**config.mk**
```make
export PLATFORM = asap7
export DESIGN_NAME = rs_queue
export DESIGN_NICKNAME = d
export VERILOG_FILES = /design/src/rtl/rs_queue.sv
export SDC_FILE = /design/constraint.sdc
export NUM_CORES = 1
export LEC_CHECK = 0
export BUFFER_PORTS_ARGS = -buffer_cell BUFx2_ASAP7_75t_R
export CAP_MARGIN = 0
export CORE_UTILIZATION = 55
export CORNER = WC
export CTS_BUF_LIST = BUFx4_ASAP7_75t_R BUFx8_ASAP7_75t_R
export DETAILED_ROUTE_END_ITERATION = 8
export GPL_ROUTABILITY_DRIVEN = 0
export PLACE_DENSITY = 0.77
export SLEW_MARGIN = 10
export SYNTH_ARGS = -nofsm -noshare
export SYNTH_HDL_FRONTEND = slang
export SYNTH_SLANG_ARGS = --single-unit
export TNS_END_PERCENT = 5
```
**constraint.sdc**
```tcl
# times in ps, capacitances in fF
create_clock -name clk -period 620 [get_ports clk]
set_clock_uncertainty 5 [all_clocks]
set_input_delay 93 -clock clk [delete_from_list [all_inputs] [get_ports clk]]
set_output_delay 93 -clock clk [all_outputs]
set_load 5 [all_outputs]
```
**src/rtl/rs_queue.sv**
```systemverilog
// rtl/rs_queue.sv - multi-entry reservation station with tag wakeup and oldest-ready select
module rs_queue #(
  parameter int DATA_WIDTH = 32,
  parameter int DEPTH      = 4,
  parameter int TAG_WIDTH  = 4,
  parameter int OP_WIDTH   = 16,
  parameter int NUM_BCAST  = 2
) (
  input  logic                            clk,
  input  logic                            rst,
  input  logic                            issue_valid_i,
  output logic                            issue_ready_o,
  input  logic [OP_WIDTH-1:0]             issue_op_i,
  input  logic [TAG_WIDTH-1:0]            issue_dest_tag_i,
  input  logic                            src1_virtual_i,
  input  logic                            src2_virtual_i,
  input  logic [TAG_WIDTH-1:0]            src1_tag_i,
  input  logic [TAG_WIDTH-1:0]            src2_tag_i,
  input  logic [DATA_WIDTH-1:0]           src1_value_i,
  input  logic [DATA_WIDTH-1:0]           src2_value_i,
  input  logic [NUM_BCAST-1:0]            bcast_en_i,
  input  logic [NUM_BCAST*TAG_WIDTH-1:0]  bcast_tag_i,
  input  logic [NUM_BCAST*DATA_WIDTH-1:0] bcast_data_i,
  output logic                            dispatch_valid_o,
  input  logic                            dispatch_ready_i,
  output logic [OP_WIDTH-1:0]             dispatch_op_o,
  output logic [TAG_WIDTH-1:0]            dispatch_dest_tag_o,
  output logic [DATA_WIDTH-1:0]           dispatch_op1_o,
  output logic [DATA_WIDTH-1:0]           dispatch_op2_o,
  input  logic                            flush_i,
  output logic [$clog2(DEPTH+1)-1:0]      count_o
);
  localparam int CW = $clog2(DEPTH+1);
  localparam int IW = (DEPTH > 1) ? $clog2(DEPTH) : 1;

  logic [DEPTH-1:0]      valid_q, valid_d, r1_q, r1_d, r2_q, r2_d;
  logic [OP_WIDTH-1:0]   op_q [DEPTH];
  logic [OP_WIDTH-1:0]   op_d [DEPTH];
  logic [TAG_WIDTH-1:0]  dtag_q [DEPTH];
  logic [TAG_WIDTH-1:0]  dtag_d [DEPTH];
  logic [TAG_WIDTH-1:0]  t1_q [DEPTH];
  logic [TAG_WIDTH-1:0]  t1_d [DEPTH];
  logic [TAG_WIDTH-1:0]  t2_q [DEPTH];
  logic [TAG_WIDTH-1:0]  t2_d [DEPTH];
  logic [DATA_WIDTH-1:0] v1_q [DEPTH];
  logic [DATA_WIDTH-1:0] v1_d [DEPTH];
  logic [DATA_WIDTH-1:0] v2_q [DEPTH];
  logic [DATA_WIDTH-1:0] v2_d [DEPTH];
  // older_q[i][j] set means entry i was issued before entry j
  logic [DEPTH-1:0]      older_q [DEPTH];
  logic [DEPTH-1:0]      older_d [DEPTH];
  logic [CW-1:0]         count_q, count_d;

  logic [DEPTH-1:0]      ready;
  logic [IW-1:0]         free_idx, sel_idx;
  logic                  issue_fire, disp_fire;
  logic [DATA_WIDTH:0]   hit1 [DEPTH];
  logic [DATA_WIDTH:0]   hit2 [DEPTH];
  logic [DATA_WIDTH:0]   ihit1, ihit2;

  // Returns {hit, data}; lowest matching channel wins.
  function automatic logic [DATA_WIDTH:0] snoop(
    input logic [TAG_WIDTH-1:0]            tag,
    input logic [NUM_BCAST-1:0]            en,
    input logic [NUM_BCAST*TAG_WIDTH-1:0]  tags,
    input logic [NUM_BCAST*DATA_WIDTH-1:0] data
  );
    logic [DATA_WIDTH:0] r;
    r = '0;
    for (int k = NUM_BCAST-1; k >= 0; k--) begin
      if (en[k] && tags[k*TAG_WIDTH +: TAG_WIDTH] == tag)
        r = {1'b1, data[k*DATA_WIDTH +: DATA_WIDTH]};
    end
    return r;
  endfunction

  always_comb begin
    ihit1 = snoop(src1_tag_i, bcast_en_i, bcast_tag_i, bcast_data_i);
    ihit2 = snoop(src2_tag_i, bcast_en_i, bcast_tag_i, bcast_data_i);
    for (int i = 0; i < DEPTH; i++) begin
      hit1[i] = snoop(t1_q[i], bcast_en_i, bcast_tag_i, bcast_data_i);
      hit2[i] = snoop(t2_q[i], bcast_en_i, bcast_tag_i, bcast_data_i);
    end
  end

  always_comb begin
    ready    = valid_q & r1_q & r2_q;
    sel_idx  = '0;
    free_idx = '0;
    for (int i = DEPTH-1; i >= 0; i--) begin
      if (!valid_q[i]) free_idx = IW'(i);
    end
    for (int i = 0; i < DEPTH; i++) begin
      logic beaten;
      beaten = 1'b0;
      for (int j = 0; j < DEPTH; j++) begin
        if (j != i && ready[j] && older_q[j][i]) beaten = 1'b1;
      end
      if (ready[i] && !beaten) sel_idx = IW'(i);
    end
  end

  assign issue_ready_o       = (count_q != CW'(DEPTH));
  assign dispatch_valid_o    = (|ready) && !flush_i;
  assign dispatch_op_o       = op_q[sel_idx];
  assign dispatch_dest_tag_o = dtag_q[sel_idx];
  assign dispatch_op1_o      = v1_q[sel_idx];
  assign dispatch_op2_o      = v2_q[sel_idx];
  assign count_o             = count_q;

  assign issue_fire = issue_valid_i && issue_ready_o && !flush_i;
  assign disp_fire  = dispatch_valid_o && dispatch_ready_i;

  always_comb begin
    valid_d = valid_q;
    r1_d    = r1_q;
    r2_d    = r2_q;
    op_d    = op_q;
    dtag_d  = dtag_q;
    t1_d    = t1_q;
    t2_d    = t2_q;
    v1_d    = v1_q;
    v2_d    = v2_q;
    older_d = older_q;
    for (int i = 0; i < DEPTH; i++) begin
      if (valid_q[i] && !r1_q[i] && hit1[i][DATA_WIDTH]) begin
        r1_d[i] = 1'b1;
        v1_d[i] = hit1[i][DATA_WIDTH-1:0];
      end
      if (valid_q[i] && !r2_q[i] && hit2[i][DATA_WIDTH]) begin
        r2_d[i] = 1'b1;
        v2_d[i] = hit2[i][DATA_WIDTH-1:0];
      end
    end
    if (disp_fire) valid_d[sel_idx] = 1'b0;
    if (issue_fire) begin
      valid_d[free_idx] = 1'b1;
      op_d[free_idx]    = issue_op_i;
      dtag_d[free_idx]  = issue_dest_tag_i;
      t1_d[free_idx]    = src1_tag_i;
      t2_d[free_idx]    = src2_tag_i;
      r1_d[free_idx]    = !src1_virtual_i || ihit1[DATA_WIDTH];
      r2_d[free_idx]    = !src2_virtual_i || ihit2[DATA_WIDTH];
      v1_d[free_idx]    = src1_virtual_i ? ihit1[DATA_WIDTH-1:0] : src1_value_i;
      v2_d[free_idx]    = src2_virtual_i ? ihit2[DATA_WIDTH-1:0] : src2_value_i;
      older_d[free_idx] = '0;
      for (int j = 0; j < DEPTH; j++) begin
        if (j != int'(free_idx)) older_d[j][free_idx] = 1'b1;
      end
    end
    if (flush_i) valid_d = '0;
    count_d = flush_i ? '0 : count_q + CW'(issue_fire) - CW'(disp_fire);
  end

  always_ff @(posedge clk) begin
    if (rst) begin
      valid_q <= '0;
      r1_q    <= '0;
      r2_q    <= '0;
      count_q <= '0;
      for (int i = 0; i < DEPTH; i++) older_q[i] <= '0;
    end else begin
      valid_q <= valid_d;
      r1_q    <= r1_d;
      r2_q    <= r2_d;
      count_q <= count_d;
      older_q <= older_d;
    end
  end

  always_ff @(posedge clk) begin
    op_q   <= op_d;
    dtag_q <= dtag_d;
    t1_q   <= t1_d;
    t2_q   <= t2_d;
    v1_q   <= v1_d;
    v2_q   <= v2_d;
  end
endmodule

```
==> flow_summary.toml, run 1 <==
[outcome]
status = "finished, violations left"
failed_checks = "setup timing"

[synth]
yosys_warnings = 1
synth_seq_cells = 392
synth.distinct_cells = 49
syn-num-nets = 2834
synth-xor-area-share_pct = 2.96
async_flop_share_pct = 0
synth_compound_area_share_pct = 40.4
yosys.area.top_type = "DFFHQNx1"
synth.area.top_cells = "DFFHQNx1 (33%), AO22x1 (9.7%), AO221x1 (9.5%)"
avgSynthCellArea_um2 = 0.129
synth-simple-area-share_pct = 13.8
synth-seq-area-share_pct = 33.2
synth_fa_ha_area_share_pct = 0.0593
synth_area_um2 = 344
netlist_instances = 2660
synth_top_area_share_pct = 33.2
synth_flop_cell = "DFFHQNx1"
synth_comb_area_leader = "compound AO/OA/AOI/OAI gates"

[worst_setup_path]
worstPathMaxFanout = 5
critPathSlowestCell = "DFFHQNx1"
path_cells = "NOR3x1 -> AO32x1 -> OR3x2 -> BUFx6f -> OA21x2 -> AO21x1 -> NAND2x1 -> BUFx3"
cp-end-kind = "primary output"
path_class = "register to primary output"
start_kind = "register"
crit_buf_inv = 2
cp_top_family = "compound AO/OA/AOI/OAI gates"
worstPathRequired_ps = 522
cp.arrival_ps = 617
cp_slowest_stage_delay_ps = 96

[sta]
fin_crit_ps = 715
drv_slew = 0
max_slew_margin_pct = 18.8
worst_hold_slack_ps = 11.5
rsz0062_at_grt = "true"
finalHoldViolCount = 0
worst_pin_slew_ps = 260
post-route-period-util_pct = 115
setup_slack_ps = -94.8
fmax_mhz = 1400
finalSetupViolations = 93

[floorplan]
placement_rows = 92
die_area_um2 = 730
initial_core_util_pct = 55.6
core-area_um2 = 620
die_width_um = 27.0
io_pins = 262
die_h_um = 27.0

[route]
first_pass_iters = 6
wirelength_mm = 10.6
wl_m3_mm = 4.98
postRouteAntennaNets = 0
viasPerCell = 9.69
vias = 29836
routedWlPerCell_um = 3.44
wirelength_m2_mm = 3.21
drt_iter0_drc = 999
drc = 0
wl_m4_mm = 1.91

[clocking]
clock_latency_ps = 128
tritoncts = "built"
root_buffer = "BUFx8"
cts_buffer_depth = 3
htree_levels = 2
clk_pin_slew_ps = 23
cts_buffers = 50
cts_sinks = 392

[layout]
fin_cells = 3078
drive_gt1_share_pct = 36.7
nets = 3029
diodes = 0
area_growth_pct = 9.99
fin_area_um2 = 379

[global_routing]
grt_pass1_vias = 26426
grt_max_degree = 72
grt_overflow = 0
grt_pass1_wl_mm = 15.2
grt.total_usage_pct = 16.5

[place]
placed_area_um2 = 356
portBuffers = 261
dp.cells = 2941
post-dp-hpwl_mm = 6.80

[pwr]
vdd_drop_max_v = 0.00178
power_density_nw_per_um2 = 4340
p_total_mw = 1.64
leakagePower_nw = 4830

[job]
drv_cap = 0

[hold_path]
hp-class = "primary input to register"
power by group:
| part | total [mW] | internal, mW | switching, mW |
|---|---|---|---|
| combinational | 0.390 | 0.196 | 0.190 |
| sequential | 0.716 | 0.686 | 0.0284 |
| clock | 0.538 | 0.320 | 0.218 |
metal layers:
layer	vias to the layer above	GRT usage [%]	share of wire (%)
M1	10267	-	-
M2	15655	36.9	30
M3	3415	33.5	47
M4	478	5.53	18
M5	17	4.51	4.3
M6	4	0	0.10
M7	-	0.0458	0.0095
layout make-up:
class,instances,area (um^2)
multi-input combinational,1734,198
sequential,392,114
tap,184,5.37
clock buffer,86,13.4
timing repair buffer,397,35.3
inverter,280,12.3
fill,3062,241
clock inverter,5,0.292
cell usage after synthesis, drive strengths merged (3+ instances only):
master,count
AND2,178
AND3,116
AND4,7
AND5,11
AO21,315
AO22,255
AO221,225
AO222,64
AO32,33
AOI21,7
AOI211,9
AOI22,6
BUF,257
DFFHQN,392
INV,280
NAND2,47
NOR2,129
NOR3,5
OA21,143
OA211,45
OA22,21
OA31,3
OAI21,15
OR2,7
OR3,9
OR4,7
XNOR2,23
XOR2,40
metrics by stage:
step	TNS [ps]	setup slack, ps	util [%]
finish	-6755	-94.8	61.1
CTS	-6440	-85.7	60.3
global placement	0	33.4	57.5
global route	-8038	-111	61.1
detailed placement	0	28.1	57.5
floorplan	0	44.6	-
logic make-up (layout without fill, tap and decap cells):
family	Yosys count	after routing
AOI/OAI and AO/OA	1147	1150
xor gates and xnor gates	63	63
adders and majority gates	1	1
buffers and inverters	537	768
DFF	392	392
and+or+nand+nor	520	520
layout by cell type (no fill, tap or decap), types with 55 or more instances in the layout:
master / n
AND2x2: 176
AND3x1: 115
AO21x1: 285
AO221x1: 225
AO222x2: 64
AO22x1: 255
BUFx2: 261
BUFx3: 61
BUFx6f: 55
BUFx8: 63
DFFHQNx1: 392
INVx1: 277
NOR2x1: 125
OA21x2: 146
sequential cells by signal (all words and copies together) (netlist names):
signal   cells
op_q        64
valid_q      4
v1_q       128
dtag_q      16
v2_q       128
t2_q        16
r1_q         4
r2_q         4
count_o      3
older_q      9
t1_q        16
final timing paths:
kind / start / to / slack [ps] / cells past startpoint
hold reg to reg: t2_q[1] / t2_q[1] / 82 / 1
hold / removal: src1_tag_i[3] / t1_q[15] / 12 / 2
setup / recovery: r2_q[2] / dispatch_op_o[1] / -95 / 8
setup reg to reg: valid_q[0] / v1_q[99] / -3 / 7
what timing repair did:
action,CTS,global route
setup buffers,11,11
endpoints found under the hold margin,80,0
pin swaps,19,15
resized for setup,64,144
hold buffers,20,0
endpoints found under the setup margin,84,84
cloned,0,4
Note: power is estimated with default switching activity, not from simulation.
==> run 2, diff against run 1 <==
--- a/config.mk
+++ b/config.mk
@@ -12,6 +12,7 @@
 export CTS_BUF_LIST = BUFx4_ASAP7_75t_R BUFx8_ASAP7_75t_R
 export DETAILED_ROUTE_END_ITERATION = 8
 export GPL_ROUTABILITY_DRIVEN = 0
+export GPL_TIMING_DRIVEN = 0
 export PLACE_DENSITY = 0.77
 export SLEW_MARGIN = 10
 export SYNTH_ARGS = -nofsm -noshare
==> constraint.sdc (replaced) <==
# times in ps, capacitances in fF
create_clock -name clk -period 620 [get_ports clk]
set_clock_uncertainty 5 [all_clocks]
set_input_delay 93 -clock clk [delete_from_list [all_inputs] [get_ports clk]]
set_output_delay 93 -clock clk [all_outputs]
set_load 2 [all_outputs]
==> run 2 against run 1 <==
The flow still finishes with violations (setup timing). Fmax fell by 0.80%. Combinational power fell by 5%. Clock-buffer cell count fell by 8. Critical path type unchanged. Critical endpoint is now dispatch_op1_o[26]. Highest routed layer unchanged.
==> flow_summary.toml, run 2 (synthesis gave the netlist of run 1 again) <==
[clocking]
root_buffer = "BUFx8"
clk_pin_slew_ps = 24
tritoncts = "built"
cts_buffer_depth = 3
cts_sinks = 392
htree_levels = 2
clock_latency_ps = 130
cts_buffers = 50

[sta]
finalSetupViolations = 84
finalHoldViolCount = 0
setup_slack_ps = -100
post-route-period-util_pct = 116
setup_tns_ps = -7494
fin_crit_ps = 720
drv_slew = 0
max_slew_margin_pct = 53.8
fmax_mhz = 1390
worst_pin_slew_ps = 148
rsz0062_at_grt = "true"

[global_routing]
grt.total_usage_pct = 18.1
grt_max_degree = 13
grt_pass1_wl_mm = 16.3
grt_pass1_vias = 27405
grt_overflow = 0

[route]
vias = 30952
wirelength_mm = 11.5
drc = 0
viasPerCell = 9.59
routedWlPerCell_um = 3.56
drt_iter0_drc = 1149
postRouteAntennaNets = 0
first_pass_iters = 6

[layout]
final_common_cell = "BUFx2"
diodes = 0
ff_latch_area_um2 = 114
reg.largest.list = "v1_q: 128 flops, v2_q: 128 flops, op_q: 64 flops"
drive_gt1_share_pct = 39.6
fillers = 3168
final_core_utilization_pct = 63.2
final_cell_mix = "BUFx2 (403), DFFHQNx1 (392), AO21x1 (285)"
multiInputGateArea_um2 = 197
nets = 3185
fin_cells = 3226
area_growth_pct = 13.7

[floorplan]
io_pins = 262
die_area_um2 = 730
die_width_um = 27.0
placement_rows = 92
die_h_um = 27.0
initial_core_util_pct = 55.6
core-area_um2 = 620

[pwr]
leakagePower_nw = 5200
vdd_drop_max_v = 0.00168
power_density_nw_per_um2 = 4090
p_total_mw = 1.60

[worst_setup_path]
cp-end-kind = "primary output"
start_kind = "register"
path_class = "register to primary output"
worstPathRequired_ps = 522
r2r_cells = 11
worstPathMaxFanout = 8
cp.arrival_ps = 622

[outcome]
status = "finished, violations left"
failed_checks = "setup timing"

[hold_path]
hold_depth = 2
hp-class = "primary input to register"

[place]
dp.cells = 3103
post-dp-hpwl_mm = 8.25
portBuffers = 259
place_ws_ps = -38.5

[job]
drv_cap = 0
## run 2: timing repair
item,CTS,global route
setup endpoints to repair,84,84
hold buffers,21,0
endpoints found under the hold margin,80,0
setup buffers,15,0
cloned,4,0
resized for setup,191,35
pin swaps,42,12
## run 2: worst paths after layout
path / startpoint / end / slack [ps]
worst min register to register: t2_q[0] / t2_q[0] / 83
worst min-delay path: src2_tag_i[3] / t2_q[7] / 11
worst max-delay path: valid_q[2] / dispatch_op1_o[26] / -100
worst max register to register: valid_q[2] / count_o[2] / 24
## run 2: power by group
part	internal (mW)	switching, mW
logic	0.198	0.169
clock network	0.295	0.217
registers	0.687	0.0289
## run 2: layout make-up
class	count	share of cell area, %
multi-input combinational	1731	50.4
clock inverter	5	0.0820
sequential	392	29.2
tap	184	1.37
clock buffer	78	3.13
timing repair buffer	299	6.65
inverter	280	3.13
buffer	257	6.07
## run 2: through the flow
step	instance area [um^2]	hold slack [ps]
floorplan	344	78.8
global placement	369	82.0
detailed placement	369	83.9
CTS	390	6.21
global route	391	2.75
finish	391	10.9
## run 2: metal layers
metal / wire [um] / vias up / track usage (%)
M2: 3400 / 16192 / 39.1
M6: 27 / 2 / 0.0594
M7: 4 / - / 0.130
M4: 2040 / 628 / 6.14
M5: 592 / 27 / 5.77
M1: - / 10570 / -
M3: 5430 / 3533 / 37.2
## run 2: critical path, cell delays in order, from the launching register on
cell and delay (ps):
DFFHQNx1 82, BUFx6f 32, NOR3x1 22, AO32x1 60, OR3x1 62, BUFx10 54
BUFx6f 38, AO21x1 34, AO222x2 65, BUFx2 36
==> run 3, diff against run 2 <==
--- a/config.mk
+++ b/config.mk
@@ -5,6 +5,7 @@
 export SDC_FILE = /design/constraint.sdc
 export NUM_CORES = 1
 export LEC_CHECK = 0
+export ABC_AREA = 1
 export BUFFER_PORTS_ARGS = -buffer_cell BUFx2_ASAP7_75t_R
 export CAP_MARGIN = 0
 export CORE_UTILIZATION = 55
@@ -13,7 +14,7 @@
 export DETAILED_ROUTE_END_ITERATION = 8
 export GPL_ROUTABILITY_DRIVEN = 0
 export GPL_TIMING_DRIVEN = 0
-export PLACE_DENSITY = 0.77
+export PLACE_DENSITY = 0.76
 export SLEW_MARGIN = 10
 export SYNTH_ARGS = -nofsm -noshare
 export SYNTH_HDL_FRONTEND = slang
==> run 3 against run 2 <==
Fmax down 3.7%. Critical endpoint is now dispatch_op1_o[14]. Sequential power down 1%. Register-to-register slack better by 23 ps. Worst hold slack worse by 3.0 ps. Non-clock buffer count up 37. Synthesized cell count up 53%. Sequential cell count unchanged. Final cell count up 45%. Critical path type unchanged. Cell area up 37%. First-iteration DRC count down 51%. Clock power up 14%. Clock-buffer cell count up 9. The run still ends with setup timing unresolved.
==> flow_summary.toml, run 3 <==
[global_routing]
grt.total_usage_pct = 16.6
grt_overflow = 0
grt_pass1_vias = 33246
grt_max_degree = 17
grt_pass1_wl_mm = 20.2

[worst_setup_path]
worstPathMaxFanout = 10
cp-end-kind = "primary output"
cp_slowest_stage_delay_ps = 80
path_cells = "BUFx6f -> OR3x1 -> OAI22x1 -> NOR2x1 -> OAI21x1 -> BUFx3 -> BUFx3 -> NOR2x1 -> OAI21x1 -> BUFx2"
cp.arrival_ps = 650
r2r-start = "valid_q[1]"
start_kind = "register"
path_class = "register to primary output"
crit_start = "valid_q[0]"
worstPathRequired_ps = 522
critPathSlowestCell = "DFFHQNx1"

[synth]
syn-num-nets = 4235
synth.distinct_cells = 34
synth_top_area_share_pct = 23.2
synth-seq-area-share_pct = 23.2
synth_flop_cell = "DFFHQNx1"
synthMostInstantiatedCell = "NAND2x1"
synth.area.top_cells = "DFFHQNx1 (23%), NAND2x1 (17%), NAND3x1 (10%)"
ys_top_cells_by_count = "NAND2x1 (952), NOR2x1 (420), DFFHQNx1 (392)"
yosys_warnings = 1
yosys.area.top_type = "DFFHQNx1"
async_flop_share_pct = 0
netlist_instances = 4061
avgSynthCellArea_um2 = 0.121
synth_seq_cells = 392
synth_area_um2 = 492

[layout]
final_common_cell = "NAND2x1"
nets = 4526
fin_area_um2 = 538
drive_gt1_share_pct = 24.5
area_growth_pct = 9.29
diodes = 0
final_cell_mix = "NAND2x1 (951), NOR2x1 (420), DFFHQNx1 (392)"
final_core_utilization_pct = 60.6
reg.largest.list = "v1_q: 128 flops, v2_q: 128 flops, op_q: 64 flops"

[clocking]
cts_buffers = 53
cts_sinks = 392
tritoncts = "built"
root_buffer = "BUFx8"
clock_latency_ps = 138
clk_pin_slew_ps = 23
cts_buffer_depth = 3
htree_levels = 2

[floorplan]
placement_rows = 110
initial_core_util_pct = 55.5
io_pins = 262
die_h_um = 31.9
core-area_um2 = 887
die_area_um2 = 1020
die_width_um = 31.9

[sta]
setup_slack_ps = -128
fmax_mhz = 1340
fin_crit_ps = 748
post-route-period-util_pct = 121
max_slew_margin_pct = 37.0
finalHoldViolCount = 0
rsz0062_at_grt = "true"
finalSetupViolations = 84
setup_tns_ps = -9449
worst_pin_slew_ps = 202
drv_slew = 0

[place]
placed_area_um2 = 513
portBuffers = 184
post-dp-hpwl_mm = 10.4

[route]
wirelength_mm = 14.2
drc = 0
routedWlPerCell_um = 3.04
viasPerCell = 7.87
postRouteAntennaNets = 0
vias = 36725
first_pass_iters = 7
drt_iter0_drc = 568

[pwr]
vdd_drop_max_v = 0.00161
power_density_nw_per_um2 = 3260
leakagePower_nw = 7050

[hold_path]
hp-class = "primary input to register"
hp-start = "src1_tag_i[3]"

[job]
drv_cap = 0

[outcome]
status = "finished, violations left"
failed_checks = "setup timing"
[run 3: cell count changes in the layout (fill, tap and decap cells not counted), moves of 215 or more]
cell     change
AO221x1    -225
AO22x1     -255
AOI21x1    +273
NAND2x1    +904
NAND3x1    +308
NOR2x1     +295
OAI21x1    +215
[run 3: kinds of logic (layout without fill, tap and decap cells)]
| group | after synthesis | after routing | synth area share (%) |
|---|---|---|---|
| simple gates | 2020 | 2020 | 45.6 |
| compound gates | 826 | 826 | 18.8 |
| buf+inv | 743 | 1075 | 9.68 |
| flops | 392 | 392 | 23.2 |
| xor+xnor | 79 | 79 | 2.58 |
| fa+ha+maj | 1 | 1 | 0.0415 |
[run 3: final cells by class]
| type | count | area, um^2 |
|---|---|---|
| Fill cell | 4866 | 349 |
| Multi-Input combinational cell | 2926 | 330 |
| Sequential cell | 392 | 114 |
| Buffer | 355 | 33.8 |
| Timing Repair Buffer | 238 | 18.8 |
| Inverter | 386 | 17.2 |
| Clock buffer | 87 | 14.1 |
| Tap cell | 276 | 8.05 |
| Clock inverter | 9 | 1.40 |
[run 3: path summary, 6_finish.rpt]
kind / endpoint / slack [ps] / cells past startpoint
max: dispatch_op1_o[14] / -128 / 10
min: t1_q[7] / 8 / 2
max reg2reg: v2_q[111] / 46 / 10
min reg2reg: older_q[1] / 94 / 2
[run 3: stage by stage]
step,std cells,setup slack (ps),hold slack [ps],total power [mW]
after CTS,4668,-126,0.682,1.74
after global routing,4669,-149,0.184,1.79
after global placement,4521,-54.1,92.2,1.17
after floorplan,4061,67.2,88.3,1.09
after detailed placement,4521,-55.8,93.6,1.17
final,4669,-128,7.86,1.75
[run 3: power by group]
part	switching (mW)	total, mW	internal, mW
Combinational	0.263	0.458	0.189
Clock	0.240	0.583	0.343
Sequential	0.0284	0.710	0.680
[run 3: critical path, delay by kind of cell, from the launching register on]
family	cells	cell delay (ps)
AO/OA/AOI/OAI	3	108
AND/OR/NAND/NOR	3	135
buffers and inverters	4	179
flip-flops	1	80
[run 3: repair_timing]
item                                    in CTS  in global routing
resized for setup                          140                 12
setup buffers                               22                  0
cloned                                       5                  0
hold buffers                                26                  1
pin swaps                                   11                  8
endpoints found under the setup margin      84                 84
endpoints found under the hold margin       59                  2
[run 3: metal layers]
metal	vias to the layer above	part of all wire [%]	wire length [um]	track usage (%)
M7	-	0.12	17	0.165
M6	6	0.042	6	0
M5	16	4.5	639	4.44
M4	458	13	1860	4.80
M3	2841	48	6810	33.9
M2	20055	34	4880	37.6
M1	13349	-	-	-
